`src/rtl/mod_counter.sv`:
```
// Up/down modulo counter over 0..MAX with wrap or saturate at the boundary, clear/load/enable.
// Latency: count, wrap and sat register 1 cycle after the request; no backpressure (sampled every edge).
module mod_counter #(
    parameter int unsigned       WIDTH    = 4,
    parameter longint unsigned   MAX      = 15,
    parameter bit                SATURATE = 1'b0
) (
    input  logic             clk,
    input  logic             rst,
    input  logic             clear,
    input  logic             load,
    input  logic [WIDTH-1:0] load_val,
    input  logic             en,
    input  logic             up,
    output logic [WIDTH-1:0] count,
    output logic             at_max,
    output logic             at_min,
    output logic             wrap,
    output logic             sat
);

    localparam longint unsigned LIMIT = (64'd1 << WIDTH) - 64'd1;

    if (WIDTH < 1 || WIDTH > 32) begin : g_bad_width
        $error("mod_counter: WIDTH must be within 1..32");
    end
    if (MAX < 1 || MAX > LIMIT) begin : g_bad_max
        $error("mod_counter: MAX must be within 1..2^WIDTH-1");
    end

    localparam logic [WIDTH-1:0] MAX_V = WIDTH'(MAX);

    logic [WIDTH-1:0] r_count;
    logic             r_wrap;
    logic             r_sat;

    logic [WIDTH:0]   w_inc;
    logic [WIDTH:0]   w_dec;
    logic             w_top;
    logic             w_bot;
    logic [WIDTH-1:0] w_load_clamped;
    logic [WIDTH-1:0] w_nxt_count;
    logic             w_nxt_wrap;
    logic             w_nxt_sat;

    // One extra bit keeps the step free of modulo-2^WIDTH aliasing.
    assign w_inc = {1'b0, r_count} + {{WIDTH{1'b0}}, 1'b1};
    assign w_dec = {1'b0, r_count} - {{WIDTH{1'b0}}, 1'b1};
    assign w_top = (r_count == MAX_V);
    assign w_bot = (r_count == '0);
    assign w_load_clamped = (load_val > MAX_V) ? MAX_V : load_val;

    always_comb begin
        w_nxt_count = r_count;
        w_nxt_wrap  = 1'b0;
        w_nxt_sat   = 1'b0;
        if (clear) begin
            w_nxt_count = '0;
        end else if (load) begin
            w_nxt_count = w_load_clamped;
        end else if (en) begin
            if (up) begin
                if (!w_top) begin
                    w_nxt_count = w_inc[WIDTH-1:0];
                end else if (SATURATE) begin
                    w_nxt_sat   = 1'b1;
                end else begin
                    w_nxt_count = '0;
                    w_nxt_wrap  = 1'b1;
                end
            end else begin
                if (!w_bot) begin
                    w_nxt_count = w_dec[WIDTH-1:0];
                end else if (SATURATE) begin
                    w_nxt_sat   = 1'b1;
                end else begin
                    w_nxt_count = MAX_V;
                    w_nxt_wrap  = 1'b1;
                end
            end
        end
    end

    always_ff @(posedge clk) begin
        if (rst) begin
            r_count <= '0;
            r_wrap  <= 1'b0;
            r_sat   <= 1'b0;
        end else begin
            r_count <= w_nxt_count;
            r_wrap  <= w_nxt_wrap;
            r_sat   <= w_nxt_sat;
        end
    end

    assign count  = r_count;
    assign at_max = w_top;
    assign at_min = w_bot;
    assign wrap   = r_wrap;
    assign sat    = r_sat;

`ifdef FORMAL
    // Properties only hold once a reset has been seen; the harness asserts rst in the first cycle.
    logic r_f_valid;
    always_ff @(posedge clk) begin
        if (rst) r_f_valid <= 1'b1;
    end

    a_le_max: assert property (@(posedge clk) r_f_valid |-> (r_count <= MAX_V));
    a_excl:   assert property (@(posedge clk) r_f_valid |-> !(r_wrap && r_sat));
    a_nowrap: assert property (@(posedge clk) r_f_valid && SATURATE |-> !r_wrap);
    a_nosat:  assert property (@(posedge clk) r_f_valid && !SATURATE |-> !r_sat);

    a_inc: assert property (@(posedge clk) disable iff (rst)
        r_f_valid && !clear && !load && en && up && !w_top |=> r_count == $past(r_count) + 1'b1);
    a_dec: assert property (@(posedge clk) disable iff (rst)
        r_f_valid && !clear && !load && en && !up && !w_bot |=> r_count == $past(r_count) - 1'b1);
    a_top: assert property (@(posedge clk) disable iff (rst)
        r_f_valid && !clear && !load && en && up && w_top
        |=> (SATURATE ? (r_count == MAX_V && r_sat) : (r_count == '0 && r_wrap)));
    a_bot: assert property (@(posedge clk) disable iff (rst)
        r_f_valid && !clear && !load && en && !up && w_bot
        |=> (SATURATE ? (r_count == '0 && r_sat) : (r_count == MAX_V && r_wrap)));
    a_load: assert property (@(posedge clk) disable iff (rst)
        r_f_valid && !clear && load |=> r_count == $past(w_load_clamped));
    a_wrap_src: assert property (@(posedge clk) disable iff (rst)
        r_f_valid && $past(r_f_valid) && r_wrap |-> $past(en && (up ? w_top : w_bot)));
`endif

endmodule

```
`config.mk`:
```
export PLATFORM = asap7
export DESIGN_NAME = mod_counter
export DESIGN_NICKNAME = d
export VERILOG_FILES = /design/src/rtl/mod_counter.sv
export SDC_FILE = /design/constraint.sdc
export NUM_CORES = 1
export LEC_CHECK = 0
export ABC_AREA = 1
export BUFFER_PORTS_ARGS = -buffer_cell BUFx4_ASAP7_75t_R
export CAP_MARGIN = 20
export CORE_AREA = 1.5 1.5 5.6 5.8
export CORNER = WC
export DETAILED_ROUTE_END_ITERATION = 12
export DIE_AREA = 0 0 7.1 7.3
export GPL_ROUTABILITY_DRIVEN = 1
export PLACE_DENSITY = 0.74
export SKIP_LAST_GASP = 1
export SYNTH_ARGS = -nofsm -noshare
export SYNTH_HDL_FRONTEND = slang
export SYNTH_SLANG_ARGS = --single-unit
```
`constraint.sdc`:
```
# times in ps, capacitances in fF
create_clock -name clk -period 807 [get_ports clk]
set_input_delay 161.4 -clock clk [delete_from_list [all_inputs] [get_ports clk]]
set_output_delay 161.4 -clock clk [all_outputs]
set_load 3 [all_outputs]
```
; ---- Word level (Yosys, flattened, before mapping)
; Cells that the tools add are included.
[totals]
register_bits = 5
in_bits = 10
wordCells = 18
[classes]
n_addsub = 2
n_eq_ne = 1
n_mux = 8
bitwise_logic = 1
reduce_logical = 4
[op_table]
columns = cell, n
row1 = 4-bit 2-to-1 mux, 5
row2 = "4-bit by 1-bit adder with 4-bit output, second input constant", 1
row3 = "4-bit == test, second input constant", 1
row4 = 4-bit logical NOT, 1
row5 = 4-bit OR reduction, 1
row6 = "4-bit by 1-bit subtractor with 4-bit output, second input constant", 1
row7 = 1-bit 2-to-1 mux, 3
row8 = 2-bit nonzero test, 1
row9 = 2-bit OR reduction, 1
row10 = 1-bit inverter, 1

; ---- Depth between registers and ports, before layout
; Gate-level depths: netlist (run 1).
[depth]
word_depth = 5
ltp_mapped = 6
ltp_nobuf = 6

; ---- Least setup slack after synthesis (run 1)
; Ideal clock, no wire load.
[synth_timing]
path_type = register to output
startpoint = register r_count[0] (netlist: count[0])
endpoint = output at_min
arrival_ps = 210.6
t_required_ps = 645.6
setup_slack_ps = 435.0
path_stages_with_launch = 3
path_buffers = 0
path_cell_list = DFFHQNx1 > AND2x2 > AND3x1
[synth_between]
elab_chain_cells = 1
[synth_rtl]
columns = element, line
row1 = start: declaration, 33  ; logic [WIDTH-1:0] r_count;
row2 = start signal: assignment, 90  ; r_count <= w_nxt_count;
row3 = 4-bit logical NOT, 50  ; assign w_bot = (r_count == '0);
row4 = end: declaration, 17  ; output logic at_min,
; No other way between the ends.

; ---- Worst setup path after layout (run 1)
[layout_timing]
startpoint = register r_count[0] (netlist: count[0])
endpoint = output at_max
[layout_between]
elab_chain_cells = 1
[layout_rtl]
columns = element, line
row1 = 4-bit == test, 49  ; assign w_top = (r_count == MAX_V);
row2 = end: declaration, 16  ; output logic at_max,
; No other way between the ends.

==> results.sh, run 1 <==
export IMPL_status="completed"
export IMPL_area_growth_pct=39.3
export IMPL_root_buffer="BUFx2"
export IMPL_ys_ff_latch=5
export IMPL_rows=15
export IMPL_drtIter0Drc=19
export IMPL_rsz0062_at_grt="no"
export IMPL_required_ps=646
export IMPL_hold_class="reg2reg"
export IMPL_grt_pass1_vias=506
export IMPL_gr_total_overflow=0
export IMPL_cts_path_max_buffers=2
export IMPL_r2r_setup_slack_ps=516
export IMPL_drc=0
export IMPL_drt_wirelength_per_cell_um=1.23
export IMPL_htreeDepth=1
export IMPL_grt_usage_pct=3.43
export IMPL_portBuffers=16
export IMPL_ios=18
export IMPL_rr_worst_depth=6
export IMPL_post_cts_setup_buffers=0
export IMPL_grt_first_pass_wirelength_um=213
export IMPL_finalSetupViolCount=0
export IMPL_fin_tns_setup_ps=0
export IMPL_start_util_pct=40.5
export IMPL_cts_resized_gates=0
export IMPL_start_kind="flop"
export IMPL_max_slew_margin_pct=69.4
export IMPL_arrival_ps=297
export IMPL_path_max_fanout=5
export IMPL_cp_end_kind="primary output"
export IMPL_layout_nets=86
export IMPL_dr_pass1_iters=2
export IMPL_drive_gt1_share_pct=49.3
export IMPL_place_gp_congestion=0.483
export IMPL_power_density_nw_per_um2=2000
export IMPL_n_antenna_cell=0
export IMPL_dpl_cell_area_um2=8.97
export IMPL_fin_crit_ps=458
export IMPL_cts_hold_buf=0
export IMPL_num_vias=528
export IMPL_tightest_slew_ps=97.8
export IMPL_timing_rr_start="count[1]"
export IMPL_postRouteAntennaNets=0
export IMPL_synthCells=57
export IMPL_holdWs_ps=97.5
export IMPL_die_width_um=7.10
export IMPL_worstSkewPairLatency_ps=52
export IMPL_clkSinkCount=5
export IMPL_synth_fp_nets=67
export IMPL_power_total_uw=18.6
export IMPL_m2_usage_pct=6.59
export IMPL_skew_ps=2.33
export IMPL_busiest_layer="M2"
export IMPL_ir_worst_vdd_mv=0.901
export IMPL_use_m3_pct=5.74
export IMPL_synth_cell_types=22
export IMPL_crit_type="reg2out"
export IMPL_use_m4_pct=2.76
export IMPL_vias_per_cell=5.03
export IMPL_clk_pin_slew_ps=19
export IMPL_crit_start="count[0]"
export IMPL_cts_buffers=3
export IMPL_syn_area_um2=6.65
export IMPL_postSynthAreaPerCell_um2=0.117
export IMPL_leakagePower_uw=0.117
export IMPL_max_cap_violations=0
export IMPL_reg2reg_to="count[3]"
export IMPL_die_area_um2=51.8
export IMPL_final_max_slew_violation_count=0
export IMPL_fp_dieH_um=7.30
export IMPL_cp_endpoint="at_max"
export IMPL_dp_hpwl_um=115
export IMPL_hold_viol=0
export IMPL_drt_total_wl_um=129
export IMPL_grt_max_degree=8
export IMPL_period_share_pct=56.8
export IMPL_max_freq_ghz=2.18
export IMPL_ys_seq_area_share_pct=21.9
export IMPL_design_area_um2=9.26
export IMPL_min_from="count[3]"
export IMPL_tritoncts="done"
export IMPL_ys_warn_count=1
export IMPL_coreArea_um2=16.4
-- cells by family after synthesis --
logic type	synth area share (%)
AOI/OAI and AO/OA	30.9
DFF	21.9
and+or+nand+nor	33.6
other	0.658
buffers and inverters	12.9
-- registers in the layout (all words and copies together) (netlist names) --
name and cells:
wrap 1, count 4
-- worst min-delay path by stage --
stage                     endpoint  slack [ps]  depth (start not counted)
final                         wrap          98                          1
after global routing          wrap         105                          1
after CTS                     wrap          99                          1
after detailed placement      wrap          99                          1
after global placement        wrap         100                          1
after floorplan               wrap          92                          1
-- metrics by stage --
step	std cells	utilization (%)	setup slack [ps]
finish	105	56.4	349
floorplan	57	-	435
CTS	105	56.4	347
global route	105	56.4	336
global placement	101	54.7	410
detailed placement	101	54.7	407
-- final cells by class --
type / count / area, µm²
fillers: 85 / 7.14
tie cells: 1 / 0.0437
flip-flops and latches: 5 / 1.46
repair buffers: 16 / 1.63
inverters: 12 / 0.671
clock buffers: 4 / 0.292
multi-input cells: 37 / 4.29
well taps: 30 / 0.875
-- Yosys cell counts, drive strengths merged --
cell type | instances | area share (%)
AND2 | 2 | 3.5
AND3 | 6 | 7.9
AO21 | 2 | 2.6
AO22 | 1 | 2.0
AOI21 | 8 | 14
BUF | 2 | 2.9
DFFHQN | 5 | 22
INV | 12 | 10
NAND2 | 4 | 7.0
NAND3 | 2 | 4.8
NOR2 | 4 | 7.9
NOR3 | 1 | 2.4
OA21 | 2 | 3.1
OAI21 | 4 | 7.0
OAI22 | 1 | 2.2
TIELO | 1 | 0.66
-- worst max-delay path, stage by stage (launching register included) --
cell      delay [ps]
DFFHQNx1         113
NOR2x2            46
AND3x1            46
BUFx4             39
-- per-layer routing --
| layer | part of all wire, % | wire, µm |
|---|---|---|
| M2 | 36 | 46 |
| M3 | 43 | 55 |
| M4 | 12 | 16 |
| M5 | 7.8 | 10 |
| M6 | 0 | 0 |
| M7 | 0 | 0 |
-- cell usage in the layout, fill, tap and decap left out, types with 3 or more instances in the layout --
cell,synthesis,layout
DFFHQNx1,5,5
INVx2,6,6
BUFx2,1,4
NOR2x2,3,3
AND3x1,6,6
AOI21x1,8,8
OAI21x1,4,4
INVx1,4,4
BUFx4,0,16
-- power breakdown --
| part | switching [µW] | internal, µW | total, µW |
|---|---|---|---|
| logic | 2.96 | 2.72 | 5.78 |
| registers | 0.423 | 6.11 | 6.54 |
| clock network | 2.37 | 3.86 | 6.23 |
Note: power is estimated with default switching activity, not from simulation.
==> inputs of run 2 (changes only) <==
--- a/config.mk
+++ b/config.mk
@@ -13,7 +13,7 @@
 export DETAILED_ROUTE_END_ITERATION = 12
 export DIE_AREA = 0 0 7.1 7.3
 export GPL_ROUTABILITY_DRIVEN = 1
-export PLACE_DENSITY = 0.74
+export PLACE_DENSITY = 0.77
 export SKIP_LAST_GASP = 1
 export SYNTH_ARGS = -nofsm -noshare
 export SYNTH_HDL_FRONTEND = slang
==> constraint.sdc (replaced) <==
# times in ps, capacitances in fF
create_clock -name clk -period 420 [get_ports clk]
set_input_delay 84 -clock clk [delete_from_list [all_inputs] [get_ports clk]]
set_output_delay 84 -clock clk [all_outputs]
set_load 3 [all_outputs]
==> run 2 against run 1 <==
Via count up 4.0%. Clock power up 93%. Largest cell class unchanged. Register-to-register slack worse by 390 ps.
==> results.sh, run 2 (synthesized netlist as in run 1, its figures left out) <==
export IMPL_root_buffer="BUFx2"
export IMPL_path_max_fanout=5
export IMPL_design_area_um2=9.26
export IMPL_combPwrFrac_pct=31.1
export IMPL_cts_hold_buf=0
export IMPL_post_cts_setup_buffers=0
export IMPL_drtIter0Drc=1
export IMPL_drc=0
export IMPL_power_density_nw_per_um2=3850
export IMPL_ir_worst_vdd_mv=1.25
export IMPL_dp_hpwl_um=116
export IMPL_hold_viol=0
export IMPL_ios=18
export IMPL_vias_per_cell=5.23
export IMPL_n_antenna_cell=0
export IMPL_status="completed"
export IMPL_cpMaxStageDelayCell="DFFHQNx1"
export IMPL_clk_pin_slew_ps=19
export IMPL_grt_max_degree=8
export IMPL_m3_length_um=66
export IMPL_crit_type="reg2out"
export IMPL_layout_common_cells="BUFx4 (16), AOI21x1 (8), INVx2 (6), AND3x1 (6), DFFHQNx1 (5)"
export IMPL_cts_path_max_buffers=2
export IMPL_start_util_pct=40.5
export IMPL_fp_dieH_um=7.30
export IMPL_area_growth_pct=39.3
export IMPL_clkSinkCount=5
export IMPL_postRouteAntennaNets=0
export IMPL_num_vias=549
export IMPL_dpl_cell_area_um2=8.97
export IMPL_largest_reg_flops=4
export IMPL_fin_tns_setup_ps=0
export IMPL_fin_crit_ps=381
export IMPL_tritoncts="done"
export IMPL_grt_first_pass_wirelength_um=230
export IMPL_layout_nets=86
export IMPL_worstSkewPairLatency_ps=53
export IMPL_period_share_pct=90.7
export IMPL_start_kind="flop"
export IMPL_tightest_slew_ps=97.4
export IMPL_cp_end_kind="primary output"
export IMPL_place_gp_congestion=0.468
export IMPL_hold_class="in2reg"
export IMPL_cts_resized_gates=0
export IMPL_cts_buffers=3
export IMPL_leakagePower_uw=0.117
export IMPL_power_internal_uw=24.4
export IMPL_arrival_ps=297
export IMPL_required_ps=336
export IMPL_skew_ps=2.46
export IMPL_rsz0062_at_grt="no"
export IMPL_drt_wirelength_per_cell_um=1.28
export IMPL_rows=15
export IMPL_wl_m4_um=13
export IMPL_drt_total_wl_um=134
export IMPL_die_width_um=7.10
export IMPL_power_total_uw=35.6
export IMPL_critPathMaxStageDelay_ps=113
export IMPL_die_area_um2=51.8
export IMPL_holdWs_ps=75.9
export IMPL_max_slew_margin_pct=69.6
export IMPL_max_cap_violations=0
export IMPL_dr_pass1_iters=2
export IMPL_finalSetupViolCount=0
export IMPL_seqPwrFrac_pct=35.2
export IMPL_grt_pass1_vias=541
export IMPL_wl_m2_um=44
export IMPL_htreeDepth=1
export IMPL_path_cells="NOR2x2, AND3x1, BUFx4"
export IMPL_final_common_cell="BUFx4"
export IMPL_gr_total_overflow=0
export IMPL_p_sw_share_pct=31.3
export IMPL_final_max_slew_violation_count=0
export IMPL_drive_gt1_share_pct=49.3
export IMPL_portBuffers=16
export IMPL_max_freq_ghz=2.62
export IMPL_coreArea_um2=16.4
export IMPL_clkPwrFrac_pct=33.7
export IMPL_p_switching_uw=11.1
export IMPL_grt_usage_pct=3.62
## run 2: cell counts in the layout (fill, tap and decap cells not counted)
Identical to the previous run, type by type.
## run 2: per-stage QoR
stage                     worst slack [ps]  std cells  util [%]
after global placement                 100        101      54.7
after CTS                             36.7        105      56.4
final                                 39.0        105      56.4
after global routing                  27.8        105      56.4
after detailed placement              97.6        101      54.7
after floorplan                        125         57         -
## run 2: power groups by stage
stage	clock [µW]	combinational (µW)	sequential (µW)
after floorplan	0	7.56	12.8
after global placement	0	11.1	12.9
after detailed placement	0	11.1	12.9
after CTS	12.2	11.1	12.5
after global routing	12.9	11.6	12.6
final	12.0	11.1	12.5
## run 2: worst paths after layout
check,from,to,slack [ps],cells after the start
min,load_val[1],count[1],76,3
max,count[0],at_max,39,3
min reg2reg,count[3],wrap,98,1
max reg2reg,count[1],count[3],130,6
## run 2: layout make-up
cell class	instances	area, µm²
flip-flops and latches	5	1.46
multi-input cells	37	4.29
repair buffers	16	1.63
inverters	12	0.671
tie cells	1	0.0437
clock buffers	4	0.292
well taps	30	0.875
fillers	94	7.14
## run 2: worst max-delay path: cells and delay by family, from the launching register on
kind | cells | cell delay, ps
simple gates | 2 | 91
flops | 1 | 113
buf+inv | 1 | 39
## run 2: per-layer routing
metal | vias up | share of wire (%) | track usage (%)
M1 | 219 | - | -
M5 | 0 | 7.5 | 1.53
M7 | - | 0 | 0
M6 | 0 | 0 | 0
M4 | 18 | 9.7 | 2.68
M3 | 40 | 49 | 7.12
M2 | 272 | 33 | 6.45
==> inputs of run 3 (changes only) <==
--- a/config.mk
+++ b/config.mk
@@ -8,10 +8,10 @@
 export ABC_AREA = 1
 export BUFFER_PORTS_ARGS = -buffer_cell BUFx4_ASAP7_75t_R
 export CAP_MARGIN = 20
-export CORE_AREA = 1.5 1.5 5.6 5.8
+export CORE_AREA = 0.8 0.8 4.9 5.1
 export CORNER = WC
 export DETAILED_ROUTE_END_ITERATION = 12
-export DIE_AREA = 0 0 7.1 7.3
+export DIE_AREA = 0 0 5.7 5.9
 export GPL_ROUTABILITY_DRIVEN = 1
 export PLACE_DENSITY = 0.77
 export SKIP_LAST_GASP = 1
==> run 3 against run 2 <==
Non-clock buffer count did not move. Power rose by 0.23%. Core utilization did not move. Final cell count did not move. Flip-flop and latch count did not move. Via count fell by 2.9%. Sequential power barely moved. Clock-buffer cell count did not move. Design area did not move. Setup slack improved by 0.89 ps. Combinational power barely moved. Largest cell class unchanged. Largest power group unchanged.
==> results.sh, run 3 (synthesized netlist as in run 1, its figures left out) <==
export IMPL_status="completed"
export IMPL_ios=18
export IMPL_hold_class="in2reg"
export IMPL_drive_gt1_share_pct=49.3
export IMPL_cts_path_max_buffers=2
export IMPL_dr_pass1_iters=1
export IMPL_drc=0
export IMPL_area_growth_pct=39.3
export IMPL_start_util_pct=40.5
export IMPL_place_gp_congestion=0.484
export IMPL_die_width_um=5.70
export IMPL_crit_type="reg2out"
export IMPL_rows=15
export IMPL_wl_m4_um=8
export IMPL_power_internal_uw=24.4
export IMPL_final_common_cell="BUFx4"
export IMPL_m3_length_um=69
export IMPL_clkPwrFrac_pct=33.8
export IMPL_path_max_fanout=5
export IMPL_period_share_pct=90.5
export IMPL_p_sw_share_pct=31.4
export IMPL_fin_tns_setup_ps=0
export IMPL_utilization_pct=56.4
export IMPL_clkSinkCount=5
export IMPL_die_area_um2=33.6
export IMPL_required_ps=336
export IMPL_num_vias=533
export IMPL_vias_per_cell=5.08
export IMPL_drt_wirelength_per_cell_um=1.22
export IMPL_r2r_setup_slack_ps=132
export IMPL_ir_worst_vdd_mv=0.980
export IMPL_fill_cells=96
export IMPL_rsz0062_at_grt="no"
export IMPL_cts_resized_gates=0
export IMPL_cts_buffers=3
export IMPL_fin_crit_ps=380
export IMPL_dp_cells=101
export IMPL_cts_hold_buf=0
export IMPL_grt_usage_pct=5.52
export IMPL_wl_m2_um=42
export IMPL_holdWs_ps=78.0
export IMPL_grt_first_pass_wirelength_um=221
export IMPL_root_buffer="BUFx2"
export IMPL_power_total_uw=35.7
export IMPL_gr_total_overflow=0
export IMPL_leakagePower_uw=0.117
export IMPL_worstSkewPairLatency_ps=53
export IMPL_grt_max_degree=8
export IMPL_max_freq_ghz=2.63
export IMPL_seqPwrFrac_pct=35.1
export IMPL_layout_common_cells="BUFx4 (16), AOI21x1 (8), INVx2 (6), AND3x1 (6), DFFHQNx1 (5)"
export IMPL_dp_hpwl_um=112
export IMPL_drtIter0Drc=0
export IMPL_grt_pass1_vias=551
export IMPL_power_density_nw_per_um2=3860
export IMPL_post_cts_setup_buffers=0
export IMPL_portBuffers=16
export IMPL_htreeDepth=1
export IMPL_cp_end_kind="primary output"
export IMPL_n_antenna_cell=0
export IMPL_max_cap_violations=0
export IMPL_tightest_slew_ps=96.6
export IMPL_layout_nets=86
export IMPL_skew_ps=1.82
export IMPL_fp_dieH_um=5.90
export IMPL_clk_pin_slew_ps=18
export IMPL_final_cells=105
export IMPL_tritoncts="done"
export IMPL_postRouteAntennaNets=0
export IMPL_max_slew_margin_pct=69.8
export IMPL_finalSetupViolCount=0
export IMPL_coreArea_um2=16.4
export IMPL_hold_viol=0
export IMPL_p_switching_uw=11.2
export IMPL_final_max_slew_violation_count=0
export IMPL_start_kind="flop"
export IMPL_combPwrFrac_pct=31.1
export IMPL_drt_total_wl_um=128
export IMPL_largest_reg_flops=4
export IMPL_arrival_ps=296
[run 3: worst paths after layout]
kind | depth (start not counted) | from | endpoint
worst max-delay path | 3 | count[0] | at_max
worst min-delay path | 3 | load_val[1] | count[1]
worst max register to register | 6 | count[1] | count[3]
worst min register to register | 1 | count[3] | wrap
[run 3: per-stage QoR]
stage / worst slack [ps] / instance area, µm²
2_1_floorplan: 125 / 6.65
3_3_place_gp: 99.7 / 8.97
3_5_place_dp: 98.6 / 8.97
4_1_cts: 36.9 / 9.26
5_1_grt: 26.5 / 9.26
6_report: 39.9 / 9.26
[run 3: power by group through the flow]
stage / clock, µW / combinational [µW] / sequential [µW]
detailed placement: 0 / 11.2 / 12.8
floorplan: 0 / 7.56 / 12.8
CTS: 12.3 / 11.2 / 12.5
finish: 12.1 / 11.1 / 12.6
global placement: 0 / 11.1 / 12.9
global route: 13.0 / 11.7 / 12.6
[run 3: worst max-delay path: stages, from the launching register on]
cell	delay [ps]
DFFHQNx1	112
NOR2x2	45
AND3x1	46
BUFx4	39
[run 3: routing by layer]
layer	share of wire [%]	track usage [%]	vias up
M1	-	-	219
M2	33	8.66	267
M3	54	11.8	31
M4	6.3	3.69	16
M5	5.5	2.89	0
M6	0	0	0
M7	0	0	-
[run 3: layout make-up]
cell class              count  area, µm²  share of cell area [%]
flip-flops and latches      5       1.46                    15.7
repair buffers             16       1.63                    17.6
clock buffers               4      0.292                    3.15
tie cells                   1     0.0437                   0.472
well taps                  30      0.875                    9.45
inverters                  12      0.671                    7.24
multi-input cells          37       4.29                    46.3
